The PDK used here is IHP SG13G2 with a modified .lib file: the timing, capacitance and power values were changed, while the .lef, .gds and wire RC files are unchanged. All results below are for the modified .lib, and differ from what the original PDK gives.

$ cat config.mk
export PLATFORM = ihp-sg13g2
export DESIGN_NAME = twiddle_loader
export DESIGN_NICKNAME = d
export VERILOG_FILES = /design/src/rtl/stft_pkg.sv /design/src/rtl/twiddle_ram.sv /design/src/rtl/twiddle_loader.sv
export SDC_FILE = /design/constraint.sdc
export NUM_CORES = 1
export LEC_CHECK = 0
export ABC_AREA = 1
export BUFFER_PORTS_ARGS = -buffer_cell sg13g2_buf_2
export CAP_MARGIN = 20
export CORE_ASPECT_RATIO = 1.75
export CORE_MARGIN = 22
export CORE_UTILIZATION = 40
export CTS_CLUSTER_SIZE = 7
export DETAILED_ROUTE_END_ITERATION = 8
export GPL_TIMING_DRIVEN = 1
export HOLD_SLACK_MARGIN = 0.02
export LIB_FILES = /design/modified/sg13g2_stdcell_typ_1p20V_25C.lib
export PLACE_DENSITY = 0.56
export SYNTH_ARGS = -nofsm -noshare
export SYNTH_HDL_FRONTEND = slang
export SYNTH_SLANG_ARGS = --single-unit
$ cat constraint.sdc
create_clock -name clk -period 2 [get_ports clk]
set_input_delay 0.4 -clock clk [delete_from_list [all_inputs] [get_ports clk]]
set_output_delay 0.4 -clock clk [all_outputs]
set_load 0.1 [all_outputs]
$ cat src/rtl/stft_pkg.sv
// rtl/stft_pkg.sv - shared FSM encodings and checksum width for the STFT datapath.
package stft_pkg;

  localparam logic [1:0] ST_IDLE  = 2'd0;
  localparam logic [1:0] ST_LOAD  = 2'd1;
  localparam logic [1:0] ST_CHECK = 2'd2;
  localparam logic [1:0] ST_DONE  = 2'd3;

  localparam int CSUM_WIDTH = 32;

endpackage

$ cat src/rtl/twiddle_ram.sv
// rtl/twiddle_ram.sv - N x 2*word_size table, synchronous write, asynchronous read.
module twiddle_ram #(
  parameter int N         = 32,
  parameter int word_size = 16
) (
  input  logic                   clk,
  input  logic                   we,
  input  logic [$clog2(N)-1:0]   waddr,
  input  logic [2*word_size-1:0] wdata,
  input  logic [$clog2(N)-1:0]   read_address,
  output logic [2*word_size-1:0] twiddle
);

  // Storage is deliberately not reset; contents are defined by the first load.
  logic [2*word_size-1:0] mem_q [N];

  always_ff @(posedge clk) begin
    if (we) begin
      mem_q[waddr] <= wdata;
    end
  end

  assign twiddle = mem_q[read_address];

endmodule

$ cat src/rtl/twiddle_loader.sv
// rtl/twiddle_loader.sv - streams a twiddle table into twiddle_ram; optional XOR trailer check via TWIDDLE_LOADER_CHECKSUM_EN.
module twiddle_loader #(
  parameter int N         = 32,
  parameter int word_size = 16
) (
  input  logic                   clk,
  input  logic                   rst_n,
  input  logic                   start,
  input  logic                   s_valid,
  input  logic [2*word_size-1:0] s_data,
  output logic                   s_ready,
  input  logic [$clog2(N)-1:0]   read_address,
  output logic [2*word_size-1:0] twiddle,
  output logic                   loading,
  output logic                   done,
  output logic                   error
);
  import stft_pkg::*;

  localparam int AW = $clog2(N);

  logic [1:0]    state_q, state_d;
  logic [AW-1:0] wr_ptr_q, wr_ptr_d;
  logic          done_q, done_d;
  logic          xfer;
  logic          we;
  logic          last_word;

  assign s_ready   = (state_q == ST_LOAD) || (state_q == ST_CHECK);
  assign loading   = s_ready;
  assign done      = done_q;
  assign xfer      = s_valid && s_ready;
  assign last_word = (wr_ptr_q == AW'(N - 1));
  // A start in the same cycle as a transfer wins; the word is dropped.
  assign we        = xfer && (state_q == ST_LOAD) && !start;

`ifdef TWIDDLE_LOADER_CHECKSUM_EN
  logic [CSUM_WIDTH-1:0] acc_q, acc_d;
  logic                  error_q, error_d;

  assign error = error_q;
`else
  assign error = 1'b0;
`endif

  always_comb begin
    state_d  = state_q;
    wr_ptr_d = wr_ptr_q;
    done_d   = done_q;
`ifdef TWIDDLE_LOADER_CHECKSUM_EN
    acc_d    = acc_q;
    error_d  = error_q;
`endif
    if (start) begin
      state_d  = ST_LOAD;
      wr_ptr_d = '0;
      done_d   = 1'b0;
`ifdef TWIDDLE_LOADER_CHECKSUM_EN
      acc_d    = '0;
      error_d  = 1'b0;
`endif
    end else begin
      case (state_q)
        ST_LOAD: begin
          if (xfer) begin
            wr_ptr_d = wr_ptr_q + 1'b1;
`ifdef TWIDDLE_LOADER_CHECKSUM_EN
            acc_d = acc_q ^ CSUM_WIDTH'(s_data);
            if (last_word) begin
              state_d = ST_CHECK;
            end
`else
            if (last_word) begin
              state_d = ST_DONE;
              done_d  = 1'b1;
            end
`endif
          end
        end
`ifdef TWIDDLE_LOADER_CHECKSUM_EN
        ST_CHECK: begin
          if (xfer) begin
            error_d = (CSUM_WIDTH'(s_data) != acc_q);
            done_d  = 1'b1;
            state_d = ST_DONE;
          end
        end
`endif
        default: ;
      endcase
    end
  end

  always_ff @(posedge clk or negedge rst_n) begin
    if (!rst_n) begin
      state_q  <= ST_IDLE;
      wr_ptr_q <= '0;
      done_q   <= 1'b0;
`ifdef TWIDDLE_LOADER_CHECKSUM_EN
      acc_q    <= '0;
      error_q  <= 1'b0;
`endif
    end else begin
      state_q  <= state_d;
      wr_ptr_q <= wr_ptr_d;
      done_q   <= done_d;
`ifdef TWIDDLE_LOADER_CHECKSUM_EN
      acc_q    <= acc_d;
      error_q  <= error_d;
`endif
    end
  end

  twiddle_ram #(
    .N         (N),
    .word_size (word_size)
  ) u_ram (
    .clk          (clk),
    .we           (we),
    .waddr        (wr_ptr_q),
    .wdata        (s_data),
    .read_address (read_address),
    .twiddle      (twiddle)
  );

endmodule

$ cat ihp-sg13g2_excerpts/config.mk
# Excerpt of ihp-sg13g2/config.mk
# A value set with ?= is a default, which the design's own settings replace.
export DONT_USE_CELLS += \
sg13g2_lgcp_1 \
sg13g2_sighold \
sg13g2_slgcp_1 \
sg13g2_dfrbp_2
export IO_PLACER_V ?= Metal2
export IO_PLACER_H ?= Metal3
export MIN_ROUTING_LAYER    ?= Metal2
export MAX_ROUTING_LAYER    ?= Metal5
$ cat ihp-sg13g2_excerpts/tech.lef
# Excerpt of ihp-sg13g2/lef/sg13g2_tech.lef
LAYER Metal1
  TYPE ROUTING ;
  DIRECTION HORIZONTAL ;
  PITCH 0.42 ;
  WIDTH 0.16 ;
END Metal1
LAYER Metal2
  TYPE ROUTING ;
  DIRECTION VERTICAL ;
  PITCH 0.48 ;
  WIDTH 0.20 ;
END Metal2
LAYER Metal3
  TYPE ROUTING ;
  DIRECTION HORIZONTAL ;
  PITCH 0.42 ;
  WIDTH 0.20 ;
END Metal3
LAYER Metal4
  TYPE ROUTING ;
  DIRECTION VERTICAL ;
  PITCH 0.48 ;
  WIDTH 0.20 ;
END Metal4
LAYER Metal5
  TYPE ROUTING ;
  DIRECTION HORIZONTAL ;
  PITCH 0.42 ;
  WIDTH 0.20 ;
END Metal5
# Excerpt of ihp-sg13g2/lef/sg13g2_stdcell.lef
SITE CoreSite
  CLASS CORE ;
  SIZE 0.48 BY 3.78 ;
END CoreSite
$ cat ihp-sg13g2_excerpts/setRC.tcl
# Excerpt of ihp-sg13g2/setRC.tcl
# kohm/um and pF/um, for estimates until the routed wires are extracted.
set_layer_rc -layer Metal2 -resistance 2.53519E-03 -capacitance 1.69121E-04
set_layer_rc -layer Metal3 -resistance 1.54329E-03 -capacitance 1.82832E-04
set_layer_rc -layer Metal4 -resistance 6.31424E-04 -capacitance 1.66454E-04
set_layer_rc -layer Metal5 -resistance 6.84051E-04 -capacitance 8.57431E-05
set_wire_rc -signal -resistance 2.07259E-03 -capacitance 1.73072E-04
set_wire_rc -clock -resistance 2.48603E-03 -capacitance 1.44812E-04
$ cat ihp-sg13g2_excerpts/modified/cells.lib
/* modified .lib (not the original values) */
/* Excerpt of the modified library that the flow read. Cells: for some kinds of gate, the type with
   the most total area after synthesis (run 1). Some cells of the worst setup path after layout (run
   1) are included. Delay tables are given for some arcs of that path, cut to the rows and columns
   near its slews and loads. Further tables are examples, with their first few index points only.
   Other cells, attributes and tables are omitted. */
/* /design/modified/sg13g2_stdcell_typ_1p20V_25C.lib (modified) */
library (sg13g2_stdcell_typ_1p20V_25C) {
  delay_model : table_lookup;
  capacitive_load_unit (1,pf);
  leakage_power_unit : "1pW";
  time_unit : "1ns";
  voltage_unit : "1V";
  nom_voltage : 1.2;
  power_lut_template (POWER_7x7ds1) {
    variable_1 : input_transition_time;
    variable_2 : total_output_net_capacitance;
  }
  lu_table_template (TIMING_DELAY_7x7ds1) {
    variable_1 : input_net_transition;
    variable_2 : total_output_net_capacitance;
  }
  power_lut_template (passive_POWER_7x1ds1) {
    variable_1 : input_transition_time;
  }
  cell (sg13g2_a21oi_1) {
    area : 9.072;
    cell_leakage_power : 105.319;
    pin (Y) {
      direction : "output";
      function : "!((A1*A2)+B1)";
      timing () {
        related_pin : "A1";
        timing_sense : negative_unate;
        timing_type : combinational;
        cell_rise (TIMING_DELAY_7x7ds1) {
          index_1 ("0.0186, 0.0966, 0.174");
          index_2 ("0.001, 0.0234");
          values ( \
            "0.050663, 0.192999", \
            "0.0784596, 0.228055", \
            "0.0936755, 0.257528" \
          );
        }
      }
    }
    pin (A1) {
      direction : "input";
      capacitance : 0.00325503;
    }
    pin (A2) {
      direction : "input";
      capacitance : 0.00329345;
    }
    pin (B1) {
      direction : "input";
      capacitance : 0.00310855;
    }
  }
  cell (sg13g2_and3_1) {
    area : 12.7008;
    cell_leakage_power : 95.3303;
    pin (X) {
      direction : "output";
      function : "(A*B*C)";
      timing () {
        related_pin : "A";
        timing_sense : positive_unate;
        timing_type : combinational;
        cell_rise (TIMING_DELAY_7x7ds1) {
          index_1 ("0.0186, 0.0966");
          index_2 ("0.001, 0.0234");
          values ( \
            "0.0809104, 0.148957", \
            "0.10953, 0.178036" \
          );
        }
      }
    }
    pin (A) {
      direction : "input";
      capacitance : 0.00225679;
    }
    pin (B) {
      direction : "input";
      capacitance : 0.00223782;
    }
    pin (C) {
      direction : "input";
      capacitance : 0.00224501;
    }
  }
  cell (sg13g2_buf_2) {
    area : 9.072;
    pin (X) {
      direction : "output";
      function : "A";
      timing () {
        related_pin : "A";
        timing_sense : positive_unate;
        timing_type : combinational;
        cell_rise (TIMING_DELAY_7x7ds1) {
          index_1 ("0.0186, 0.0966");
          index_2 ("0.001, 0.0468, 0.078, 0.1296");
          values ( \
            "0.0358837, 0.0807693, 0.108779, 0.154828", \
            "0.0598454, 0.105423, 0.133402, 0.179418" \
          );
        }
      }
    }
    pin (A) {
      direction : "input";
      capacitance : 0.00233114;
    }
  }
  cell (sg13g2_buf_8) {
    area : 23.5872;
    cell_leakage_power : 533.371;
    pin (X) {
      direction : "output";
      function : "A";
    }
    pin (A) {
      direction : "input";
      capacitance : 0.00762354;
    }
  }
  cell (sg13g2_dfrbpq_1) {
    area : 48.9888;
    cell_leakage_power : 597.304;
    pin (Q) {
      direction : "output";
      function : "IQ";
      timing () {
        related_pin : "CLK";
        timing_sense : non_unate;
        timing_type : rising_edge;
        cell_rise (TIMING_DELAY_7x7ds1) {
          index_1 ("0.0186, 0.0966");
          index_2 ("0.001, 0.0234");
          values ( \
            "0.109418, 0.155089", \
            "0.135718, 0.181791" \
          );
        }
      }
    }
    pin (CLK) {
      direction : "input";
      capacitance : 0.00315744;
      internal_power () {
        rise_power (passive_POWER_7x1ds1) {
          index_1 ("0.0186, 0.0966, 0.174");
          values ( \
            "0.0079537, 0.00767556, 0.00769457" \
          );
        }
      }
    }
    pin (D) {
      direction : "input";
      capacitance : 0.00161837;
    }
    pin (RESET_B) {
      direction : "input";
      capacitance : 0.00579879;
    }
    ff (IQ,IQN) {
      clear : "RESET_B'";
      clocked_on : "CLK";
      next_state : "D";
    }
  }
  cell (sg13g2_inv_1) {
    area : 5.4432;
    cell_leakage_power : 61.7431;
    pin (Y) {
      direction : "output";
      function : "!(A)";
      timing () {
        related_pin : "A";
        timing_sense : negative_unate;
        timing_type : combinational;
        cell_fall (TIMING_DELAY_7x7ds1) {
          index_1 ("0.0186, 0.0966, 0.174");
          index_2 ("0.001, 0.0234");
          values ( \
            "0.0131233, 0.0476178", \
            "0.0261916, 0.077781", \
            "0.0332685, 0.100251" \
          );
        }
      }
    }
    pin (A) {
      direction : "input";
      capacitance : 0.00243733;
    }
  }
  cell (sg13g2_nand2_1) {
    area : 7.2576;
    cell_leakage_power : 57.6844;
    pin (Y) {
      direction : "output";
      function : "!(A*B)";
      timing () {
        related_pin : "A";
        timing_sense : negative_unate;
        timing_type : combinational;
        cell_rise (TIMING_DELAY_7x7ds1) {
          index_1 ("0.0186, 0.0966, 0.174");
          index_2 ("0.001, 0.0234, 0.039");
          values ( \
            "0.0179472, 0.0686196, 0.102776", \
            "0.0345274, 0.102315, 0.13769", \
            "0.0428016, 0.129013, 0.168613" \
          );
        }
      }
      internal_power () {
        related_pin : "B";
        rise_power (POWER_7x7ds1) {
          index_1 ("0.0186, 0.0966");
          index_2 ("0.001, 0.0234");
          values ( \
            "0.00117007, 0.00125857", \
            "0.00107857, 0.00117692" \
          );
        }
      }
    }
    pin (A) {
      direction : "input";
      capacitance : 0.00268391;
    }
    pin (B) {
      direction : "input";
      capacitance : 0.00276965;
    }
  }
  cell (sg13g2_nor2_1) {
    area : 7.2576;
    cell_leakage_power : 93.7036;
    pin (Y) {
      direction : "output";
      function : "!(A+B)";
      timing () {
        related_pin : "B";
        timing_sense : negative_unate;
        timing_type : combinational;
        cell_rise (TIMING_DELAY_7x7ds1) {
          index_1 ("0.0186, 0.0966");
          index_2 ("0.001, 0.0234");
          values ( \
            "0.0272916, 0.129271", \
            "0.0449051, 0.156455" \
          );
        }
      }
    }
    pin (A) {
      direction : "input";
      capacitance : 0.00258458;
    }
    pin (B) {
      direction : "input";
      capacitance : 0.0024812;
    }
  }
  cell (sg13g2_o21ai_1) {
    area : 9.072;
    cell_leakage_power : 73.4512;
    pin (Y) {
      direction : "output";
      function : "!((A1+A2)*B1)";
      timing () {
        related_pin : "A1";
        timing_sense : negative_unate;
        timing_type : combinational;
        cell_rise (TIMING_DELAY_7x7ds1) {
          index_1 ("0.0186, 0.0966, 0.174");
          index_2 ("0.001, 0.0234, 0.039");
          values ( \
            "0.0401049, 0.134176, 0.19859", \
            "0.057209, 0.153619, 0.218203", \
            "0.0683304, 0.170259, 0.235079" \
          );
        }
      }
      internal_power () {
        related_pin : "B1";
        rise_power (POWER_7x7ds1) {
          index_1 ("0.0186, 0.0966, 0.174");
          index_2 ("0.001, 0.0234, 0.039");
          values ( \
            "0.00169162, 0.0022046, 0.00219698", \
            "0.00153842, 0.00196884, 0.00200777", \
            "0.00168653, 0.00182435, 0.00196055" \
          );
        }
      }
    }
    pin (A1) {
      direction : "input";
      capacitance : 0.003911;
    }
    pin (A2) {
      direction : "input";
      capacitance : 0.0038751;
    }
    pin (B1) {
      direction : "input";
      capacitance : 0.00372317;
    }
  }
  cell (sg13g2_or3_1) {
    area : 12.7008;
    cell_leakage_power : 78.0307;
    pin (X) {
      direction : "output";
      function : "(A+B+C)";
      timing () {
        related_pin : "A";
        timing_sense : positive_unate;
        timing_type : combinational;
        cell_rise (TIMING_DELAY_7x7ds1) {
          index_1 ("0.0186, 0.0966");
          index_2 ("0.001, 0.0234");
          values ( \
            "0.050354, 0.103114", \
            "0.0822448, 0.135312" \
          );
        }
      }
    }
    pin (A) {
      direction : "input";
      capacitance : 0.00334656;
    }
    pin (B) {
      direction : "input";
      capacitance : 0.00326064;
    }
    pin (C) {
      direction : "input";
      capacitance : 0.00309997;
    }
  }
  cell (sg13g2_tiehi) {
    area : 7.2576;
    cell_leakage_power : 51.0982;
    pin (L_HI) {
      direction : "output";
      function : "1";
    }
  }
  cell (sg13g2_xor2_1) {
    area : 14.5152;
    cell_leakage_power : 205.147;
    pin (X) {
      direction : "output";
      function : "(A^B)";
      timing () {
        related_pin : "A";
        timing_sense : non_unate;
        timing_type : combinational;
        cell_rise (TIMING_DELAY_7x7ds1) {
          index_1 ("0.0186, 0.0966");
          index_2 ("0.001, 0.0234");
          values ( \
            "0.0463937, 0.150627", \
            "0.0689983, 0.176776" \
          );
        }
      }
    }
    pin (A) {
      direction : "input";
      capacitance : 0.00689432;
    }
    pin (B) {
      direction : "input";
      capacitance : 0.00616273;
    }
  }
}
# results with the modified .lib
**Word level (Yosys, flattened, before mapping)**

Memories as Yosys holds them, arrays and structs flattened.
Cells that the tools add are included.

- Flip-flop bits (word level): 8
- RAM bits: 1024
- Input port bits: 41
- Output and inout bits: 36
- Memories: 1

Memory list:

| memory | words | bits a word | rd ports | clocked after memory_dff | write ports | RTL line | text |
|---|---|---|---|---|---|---|---|
| u_ram.mem_q | 32 | 32 | 1 | 0 | 1 | twiddle_ram.sv:15 | `logic [2*word_size-1:0] mem_q [N];` |

- Add/sub/neg operators: 1
- Equality and inequality tests: 3
- Multiplexer cells: 13
- Reductions and logical operators: 10

Operators by type and width:

| operator | count |
|---|---|
| 5-bit two-way mux | 3 |
| 2-bit two-way mux | 4 |
| 1-bit two-way mux | 6 |
| 2-bit nonzero test | 3 |
| 5-bit by 1-bit adder with 5-bit output, second input constant | 1 |
| 5-bit equality test, second input constant | 1 |
| 1-bit logical AND | 3 |
| 3-bit AND reduction | 1 |
| 2-bit by 1-bit equality test with 1-bit output, second input constant | 1 |
| 2-bit equality test, second input constant | 1 |
| 2-bit AND reduction | 1 |
| 1-bit logical NOT | 1 |
| 1-bit logical OR | 1 |

**Logic depth before layout (Yosys ltp)**

Gate-level depths: netlist (run 1).

- Depth in word-level cells: 7
- Depth in mapped cells: 12
- Mapped depth without buffers: 9

**Hierarchy**

A second synthesis (run 1) with hierarchy kept.

- Cells, all modules: 6307
- Area, all modules: 99144.3 um^2

By module, submodules not included:

| module | instances | cells each | area each (um^2) |
|---|---|---|---|
| twiddle_ram | 1 | 6253 | 98425.8 |
| twiddle_loader | 1 | 54 | 718.5 |

**Least setup slack after synthesis (run 1)**

Ideal clock, no wire load.

- Kind: input port to output port
- From: in read_address[2]
- To: out twiddle[9]
- Arrival time: 1.320 ns
- Data required time: 1.600 ns
- Slack: 0.280 ns
- Stages: 12
- Buffers on the path: 5
- Cells stage by stage: buf_8 > inv_1 > buf_8 > buf_8 > buf_8 > buf_4 > o21ai_1 > o21ai_1 > o21ai_1 > o21ai_1 > nor2_1 > nor2_1

- Cells in the longest elaborated chain, start to end: 1

RTL lines:

| what | RTL line | text |
|---|---|---|
| start: declaration | twiddle_loader.sv:12 | `input logic [$clog2(N)-1:0] read_address,` |
| memory read 32 x 32 bit | -- |  |
| end: declaration | twiddle_loader.sv:13 | `output logic [2*word_size-1:0] twiddle,` |

Every way passes these cells.

**Worst setup path in the final report (run 1)**

- From: in read_address[2]
- To: out twiddle[11]

The elaborated chain is that of the path after synthesis.

**Cells and area after synthesis (run 1), for the excerpt's cell types**

Instances and area:

| cell | count | total area (um^2) |
|---|---|---|
| dfrbpq_1 | 1031 | 50507.5 |
| o21ai_1 | 1530 | 13880.2 |
| nand2_1 | 1397 | 10138.9 |
| buf_8 | 167 | 3939.1 |
| nor2_1 | 474 | 3440.1 |
| inv_1 | 217 | 1181.2 |
| buf_2 | 110 | 997.9 |
| a21oi_1 | 21 | 190.5 |
| and3_1 | 2 | 25.4 |
| xor2_1 | 1 | 14.5 |
| or3_1 | 1 | 12.7 |
| tiehi | 1 | 7.3 |
| types not in the excerpt (13) | 1096 | 12308.9 |
| total | 6048 | 96644.0 |

**Worst setup path after layout (run 1), arc by arc**

Loads are pin plus wire capacitance. Wire resistance can move a delay away from a plain table lookup.

- Kind: input port to output port
- Arrival at the input port: 0.4000 ns

Arc by arc:

| cell | timing arc | transitions | input wire delay (ns) | slew at the input (ns) | fanout | load (pF) | cell delay (ns) | arrival at the output (ns) |
|---|---|---|---|---|---|---|---|---|
| buf_2 | A to X | rise to rise | 0.0000 | 0.0001 | 6 | 0.0571 | 0.0826 | 0.4827 |
| inv_1 | A to Y | rise to fall | 0.0027 | 0.0788 | 2 | 0.0173 | 0.0577 | 0.5431 |
| buf_8 | A to X | fall to fall | 0.0003 | 0.0471 | 6 | 0.0504 | 0.0592 | 0.6026 |
| buf_8 | A to X | fall to fall | 0.0033 | 0.0226 | 8 | 0.0547 | 0.0532 | 0.6590 |
| buf_2 | A to X | fall to fall | 0.0016 | 0.0225 | 3 | 0.0100 | 0.0480 | 0.7086 |
| buf_1 | A to X | fall to fall | 0.0000 | 0.0179 | 7 | 0.0261 | 0.0724 | 0.7810 |
| nor2_1 | B to Y | fall to rise | 0.0003 | 0.0556 | 1 | 0.0029 | 0.0446 | 0.8260 |
| nor2_1 | A to Y | rise to fall | 0.0000 | 0.0376 | 1 | 0.0033 | 0.0287 | 0.8547 |
| nor2_1 | B to Y | fall to rise | 0.0000 | 0.0188 | 1 | 0.0041 | 0.0413 | 0.8960 |
| nand2_1 | A to Y | rise to fall | 0.0000 | 0.0422 | 1 | 0.0040 | 0.0399 | 0.9359 |
| nand3_1 | B to Y | fall to rise | 0.0000 | 0.0303 | 1 | 0.0050 | 0.0358 | 0.9718 |
| nand2_1 | B to Y | rise to fall | 0.0000 | 0.0412 | 1 | 0.0044 | 0.0450 | 1.0168 |
| nand2_1 | A to Y | fall to rise | 0.0000 | 0.0325 | 1 | 0.0046 | 0.0294 | 1.0463 |
| nand2_1 | A to Y | rise to fall | 0.0000 | 0.0327 | 1 | 0.0673 | 0.2420 | 1.2883 |
| buf_2 | A to X | fall to fall | 0.0067 | 0.3024 | 1 | 0.0091 | 0.1031 | 1.3981 |
| buf_8 | A to X | fall to fall | 0.0001 | 0.0244 | 1 | 0.1040 | 0.0639 | 1.4620 |

- Arrival time: 1.4640 ns
- Data required time: 1.6000 ns
- Slack: 0.1360 ns

# results with the modified .lib
==> metrics.yaml, run 1 <==
status: "complete, but fails checks"
violations: "fanout limit"
reg2reg_setup_slack_ns: 0.62
arrival_ns: 1.46
die-area_mm2: 0.2885
drv_fanout: 1
cts_num_sinks: 1031
syn-cell-area_mm2: 0.09664
dp_hpwl_mm: 179.8
stdcell_area_mm2: 0.1129
final_util_pct: 47.06
areaGrowthSynthToFinish_pct: 16.79
num_rows: 171
drc: 0
finalMaxSlewViolations: 0
dpl_worst_slack_ns: 0.02151
post-cts-setup-buffers: 0
p_total_mw: 41.09
grt_start_max_net_pins: 17
post-route-min-period_ns: 1.864
die_h_um: 694.2
syn_avg_cell_area_um2: 15.98
wire_per_inst_um: 30.64
r2r_end: "u_ram.mem_q[30][4]$_DFFE_PP_"
tightest_slew_ns: 0.3158
synthesis.instances: 6048
hold_violations: 0
grt_pass1_wl_mm: 341.6
layout_common_cells: "o21ai_1, nand2_1, dfrbpq_1, tiehi, buf_1"
max_cap_violations: 0
fmax_ghz: 0.5365
place.gp.congestion: 0.4815
setup_ws_ns: 0.1360
clkTransAtPathRegs_ns: 0.01
reg2reg_depth: 10
design.core.area_mm2: 0.2398
start_kind: "primary input"
yosys_warnings: 1
hold_end: "u_ram.mem_q[23][10]$_DFFE_PP_"
htree_levels: 5
criticalPathCategory: "in2out"
path_max_fanout: 8
min_from: "u_ram.mem_q[23][10]$_DFFE_PP_"
diodes: 0
n_fill_cell: 14420
drt_pass1_iterations: 5
start_util_pct: 40.30
slew_headroom_pct: 87.41
vias_per_cell: 5.837
synth_flop_cell: "dfrbpq_1"
cp.required_ns: 1.60
ys_ff_latch: 1031
routed_wl_mm: 235.8
peakVddDrop_mv: 31.99
regToRegStartpoint: "done$_DFFE_PN0P_"
final.setup.tns_ns: 0
grt.total_usage_pct: 10.46
io_pins: 77
crit_path_end_kind: "output pin"
cts_tree: "built"
cts.root.buffer_cell: "buf_16"
rsz0062_at_grt: "no"
post-route-period-util_pct: 93.20
drt_iter0_drc: 2573
die-width_um: 415.6
grt_pass1_vias: 43820
cts_buffers: 197
grt-ovfl-total: 0
finalSetupViolCount: 0
cts_buffer_depth: 4
num_vias: 44930
synth.distinct_cells: 25
p_leak_nw: 7486
placed_cell_area_mm2: 0.1033
portBuffers: 75
clk_latency_ns: 0.26
drive_gt1_share_pct: 9.861
powerDensity_mw_per_mm2: 364.1
fin_nets: 7727
final_common_cell: "o21ai_1"
hp-class: "reg2reg"
seq_area_frac_synth_pct: 52.26
final.setup_skew_ns: 0.01334
n_tap_cell: 0
ant_nets: 0
antenna_found_initial: 6
worst_hold_path.num_cells: 2
## kinds of logic after synthesis
group           after synthesis  share of synthesized area [%]
simple gates               2683                          22.18
compound gates             1551                          14.56
flops                      1031                          52.26
buf+inv                     780                          10.97
other cells                   2                        0.01502
xor+xnor                      1                        0.01502
## cell usage after synthesis (all sizes together), types with 2 or more instances
cell type,count,share of area (%)
a21oi,21,0.20
and3,2,0.026
buf,555,9.7
dfrbpq,1031,52
inv,225,1.3
nand2,1620,13
nand2b,133,1.2
nand3,291,2.7
nor2,478,3.6
nor2b,103,0.97
nor3,55,0.58
o21ai,1530,14
## cell type report
type                            count  area, um^2  share of cell area (%)
Multi-Input combinational cell   4235       35530                   31.48
Inverter                          225        1246                   1.104
Timing Repair Buffer              971        8617                   7.634
Sequential cell                  1031       50510                   44.75
Tie cell                         1025        7439                   6.591
Clock buffer                      210        9526                   8.440
## worst max-delay path, stage by stage
cell	delay, ns
buf_2	0.08
inv_1	0.06
buf_8	0.06
buf_8	0.05
buf_2	0.05
buf_1	0.07
nor2_1	0.04
nor2_1	0.03
nor2_1	0.04
nand2_1	0.04
nand3_1	0.04
nand2_1	0.04
nand2_1	0.03
nand2_1	0.24
buf_2	0.10
buf_8	0.06
## layer usage
| metal | share of wire, % | track usage, % | routed length, um | vias up |
|---|---|---|---|---|
| Metal1 | - | - | - | 22830 |
| Metal2 | 54 | 26.87 | 127000 | 20880 |
| Metal3 | 42 | 15.90 | 98010 | 1205 |
| Metal4 | 4.6 | 0.08064 | 10800 | 12 |
| Metal5 | 0.016 | 0 | 37 | - |
## worst max-delay path by stage
| stage | start | endpoint | slack, ns | depth (start not counted) |
|---|---|---|---|---|
| after floorplan | read_address[2] | twiddle[9] | 0.28 | 12 |
| after global placement | read_address[0] | twiddle[24] | 0.02 | 15 |
| after detailed placement | read_address[0] | twiddle[24] | 0.02 | 15 |
| after CTS | read_address[0] | twiddle[24] | 0.02 | 15 |
| after global routing | read_address[2] | twiddle[11] | 0.01 | 16 |
| final | read_address[2] | twiddle[11] | 0.14 | 16 |
## report_power, final
| group | switching (mW) | total (mW) | internal (mW) |
|---|---|---|---|
| Sequential | 0.280 | 21.2 | 20.9 |
| Clock | 7.15 | 17.0 | 9.80 |
| Combinational | 2.15 | 2.92 | 0.768 |
| Total | 9.59 | 41.1 | 31.5 |
## through the flow
stage / hold WS, ns / instances
after floorplan: 0.1802 / 7071
after global placement: 0.1867 / 7487
after detailed placement: 0.1894 / 7487
after CTS: 0.1587 / 7697
after global routing: 0.1484 / 7697
final: 0.1910 / 7697
## repair_timing
item                       4_1_cts  5_1_grt
setup endpoints to repair        0        4
resized for setup                0        4
hold buffers                     0        0
## sequential cells by signal, indices dropped and copies added (netlist names)
register / cells
wr_ptr_q: 5
done: 1
u_ram.mem_q: 1024
state_q: 1
Power figures use the tool's default switching activity.
==> inputs of run 2 (changes only) <==
--- a/config.mk
+++ b/config.mk
@@ -16,7 +16,8 @@
 export GPL_TIMING_DRIVEN = 1
 export HOLD_SLACK_MARGIN = 0.02
 export LIB_FILES = /design/modified/sg13g2_stdcell_typ_1p20V_25C.lib
-export PLACE_DENSITY = 0.56
+export PLACE_DENSITY = 0.55
 export SYNTH_ARGS = -nofsm -noshare
 export SYNTH_HDL_FRONTEND = slang
+export SYNTH_HIERARCHICAL = 1
 export SYNTH_SLANG_ARGS = --single-unit
# results with the modified .lib
==> metrics.yaml, run 2 <==
status: "complete, but fails checks"  # unchanged
violations: "fanout limit"  # unchanged
final_common_cell: "nand2_1"  # was o21ai_1
htree_levels: 5  # unchanged
drt_iter0_drc: 2947  # was 2573
die_h_um: 702.6  # was 694.2 um
ant_nets: 0  # unchanged
grt.total_usage_pct: 10.78  # was 10.46%
hold_buffers: 0  # unchanged
io_pins: 77  # unchanged
cp.required_ns: 1.60  # about the same
crit_path_end_kind: "output pin"  # unchanged
grt_pass1_vias: 44350  # was 43820
synthesis.instances: 6307  # was 6048
p_leak_nw: 7837  # was 7486 nW
criticalPathCategory: "in2out"  # unchanged
design.core.area_mm2: 0.2472  # was 0.2398 mm^2
regToRegStartpoint: "done$_DFFE_PN0P_"  # unchanged
max_cap_violations: 0  # unchanged
dpl_worst_slack_ns: 0.06850  # was 0.02151 ns
synth_common_cells: "nand2_1, o21ai_1, dfrbpq_1, nor2_1, nand3_1"  # was o21ai_1, nand2_1, dfrbpq_1, nor2_1, nand3_1
final.setup.tns_ns: 0  # unchanged
reg2reg_depth: 11  # was 10
layout_common_cells: "nand2_1, o21ai_1, dfrbpq_1, tiehi, nor2_1"  # was o21ai_1, nand2_1, dfrbpq_1, tiehi, buf_1
routed_wl_mm: 249.4  # was 235.8 mm
synth.most_common_cell: "nand2_1"  # was o21ai_1
hold_violations: 0  # unchanged
clkTransAtPathRegs_ns: 0.02  # was 0.01 ns
grt_start_max_net_pins: 17  # unchanged
die-width_um: 420.3  # was 415.6 um
grt-ovfl-total: 0  # unchanged
synth.distinct_cells: 25  # unchanged
cts_num_sinks: 1031  # unchanged
yosys_warnings: 4  # was 1
areaGrowthSynthToFinish_pct: 15.60  # was 16.79%
num_rows: 174  # was 171
drive_gt1_share_pct: 8.901  # was 9.861%
fmax_ghz: 0.5423  # was 0.5365 GHz
cts_tree: "built"  # unchanged
tightest_slew_ns: 0.4770  # was 0.3158 ns
cts.root.buffer_cell: "buf_16"  # unchanged
r2r_end: "u_ram/mem_q[22][14]$_DFFE_PP_"  # was u_ram.mem_q[30][4]$_DFFE_PP_
drt_pass1_iterations: 5  # unchanged
num_vias: 46410  # was 44930
post-cts-setup-buffers: 0  # unchanged
start_util_pct: 40.11  # was 40.30%
finalMaxSlewViolations: 0  # unchanged
powerDensity_mw_per_mm2: 359.8  # was 364.1 mW/mm^2
slew_headroom_pct: 80.98  # was 87.41%
final_util_pct: 46.36  # was 47.06%
path_max_fanout: 8  # unchanged
drc: 0  # unchanged
routed-wl-metal4_mm: 13.51  # was 10.80 mm
finalSetupViolCount: 0  # unchanged
cts_buffers: 197  # unchanged
die-area_mm2: 0.2953  # was 0.2885 mm^2
antenna_found_initial: 10  # was 6
ctsResizeCount: 0  # unchanged
fin_nets: 8007  # was 7727
wire_per_inst_um: 31.24  # was 30.64 um
ys_ff_latch: 1031  # unchanged
clk_latency_ns: 0.26  # about the same
dp_hpwl_mm: 195.4  # was 179.8 mm
drv_fanout: 2  # was 1
post-route-period-util_pct: 92.19  # was 93.20%
syn-cell-area_mm2: 0.09914  # was 0.09664 mm^2
hp-class: "reg2reg"  # unchanged
n_tap_cell: 0  # unchanged
regMostFlops: "u_ram/mem_q"  # was u_ram.mem_q
worst_hold_path.num_cells: 2  # unchanged
critPathLaunch: "read_address[2]"  # unchanged
final.setup_skew_ns: 0.01547  # was 0.01334 ns
min_from: "u_ram/mem_q[26][29]$_DFFE_PP_"  # was u_ram.mem_q[23][10]$_DFFE_PP_
hold_end: "u_ram/mem_q[26][29]$_DFFE_PP_"  # was u_ram.mem_q[23][10]$_DFFE_PP_
reg.largest.list: "u_ram/mem_q x1024, wr_ptr_q x5"  # was u_ram.mem_q x1024, wr_ptr_q x5
setup_ws_ns: 0.1561  # was 0.1360 ns
synth_flop_cell: "dfrbpq_1"  # unchanged
syn_avg_cell_area_um2: 15.72  # was 15.98 um^2
grt_pass1_wl_mm: 357.0  # was 341.6 mm
peakVddDrop_mv: 28.73  # was 31.99 mV
cts_buffer_depth: 4  # unchanged
post-route-min-period_ns: 1.844  # was 1.864 ns
rsz0062_at_grt: "no"  # unchanged
portBuffers: 75  # unchanged
arrival_ns: 1.44  # was 1.46 ns
wl_metal3_mm: 97.41  # was 98.01 mm
start_kind: "primary input"  # unchanged
place.gp.congestion: 0.4873  # was 0.4815
largest_reg_flops: 1024  # unchanged
metal2_length_mm: 138.4  # was 127.0 mm
vias_per_cell: 5.814  # was 5.837
seq_area_frac_synth_pct: 50.94  # was 52.26%
yosys.area.top_type: "dfrbpq_1"  # unchanged
synth_top_cell_area_share_pct: 50.94  # was 52.26%
reg2reg_setup_slack_ns: 0.63  # was 0.62 ns
netlist_top_cells_area: "dfrbpq_1, nand2_1, o21ai_1"  # was dfrbpq_1, o21ai_1, nand2_1
[run 2: worst max path at each step]
stage,to,slack [ns]
global placement,twiddle[5],0.06
floorplan,twiddle[17],0.33
detailed placement,twiddle[5],0.07
CTS,twiddle[5],0.06
global route,twiddle[21],0.006
finish,twiddle[21],0.16
[run 2: power by group]
group	total [mW]	switching, mW	internal, mW
Clock	17.0	7.15	9.80
Sequential	21.0	0.236	20.7
Combinational	3.30	2.44	0.856
Total	41.2	9.83	31.4
[run 2: layout make-up]
cell class	count	area, um^2
Tie cell	1025	7439
Clock buffer	210	9526
Inverter	384	2179
Sequential cell	1031	50510
Antenna cell	6	32.66
Timing Repair Buffer	1013	9226
Fill cell	15010	132600
Multi-Input combinational cell	4314	35700
[run 2: critical path, cell delays in order]
cell and delay (ns):
buf_2 0.09, buf_8 0.08, buf_8 0.05, buf_2 0.08, buf_1 0.10, nand2_1 0.06
nand3_1 0.03, nand3_1 0.06, nor2b_1 0.11, o21ai_1 0.12, nand2_1 0.12, buf_1 0.07
buf_8 0.06
[run 2: cell families after synthesis]
kind of cell	after synthesis	share of synthesized area, %
AOI/OAI and AO/OA	1418	13.38
and+or+nand+nor	2896	22.62
buffers and inverters	960	13.04
DFF	1031	50.94
other	2	0.01464
[run 2: per-layer routing]
metal | GRT usage [%] | part of all wire [%] | vias up
Metal5 | 0 | 0.043 | -
Metal4 | 0.5183 | 5.4 | 20
Metal3 | 15.23 | 39 | 1326
Metal2 | 28.78 | 55 | 21680
Metal1 | - | - | 23380
[run 2: metrics by stage]
step	std cells	power, mW	hold WS [ns]	cell area (um^2)
floorplan	7330	23.33	0.1804	106600
finish	7983	41.24	0.1930	114600
global placement	7767	24.31	0.1873	105000
CTS	7977	41.31	0.1422	114600
detailed placement	7767	24.35	0.1898	105000
global route	7978	42.60	0.1154	114600
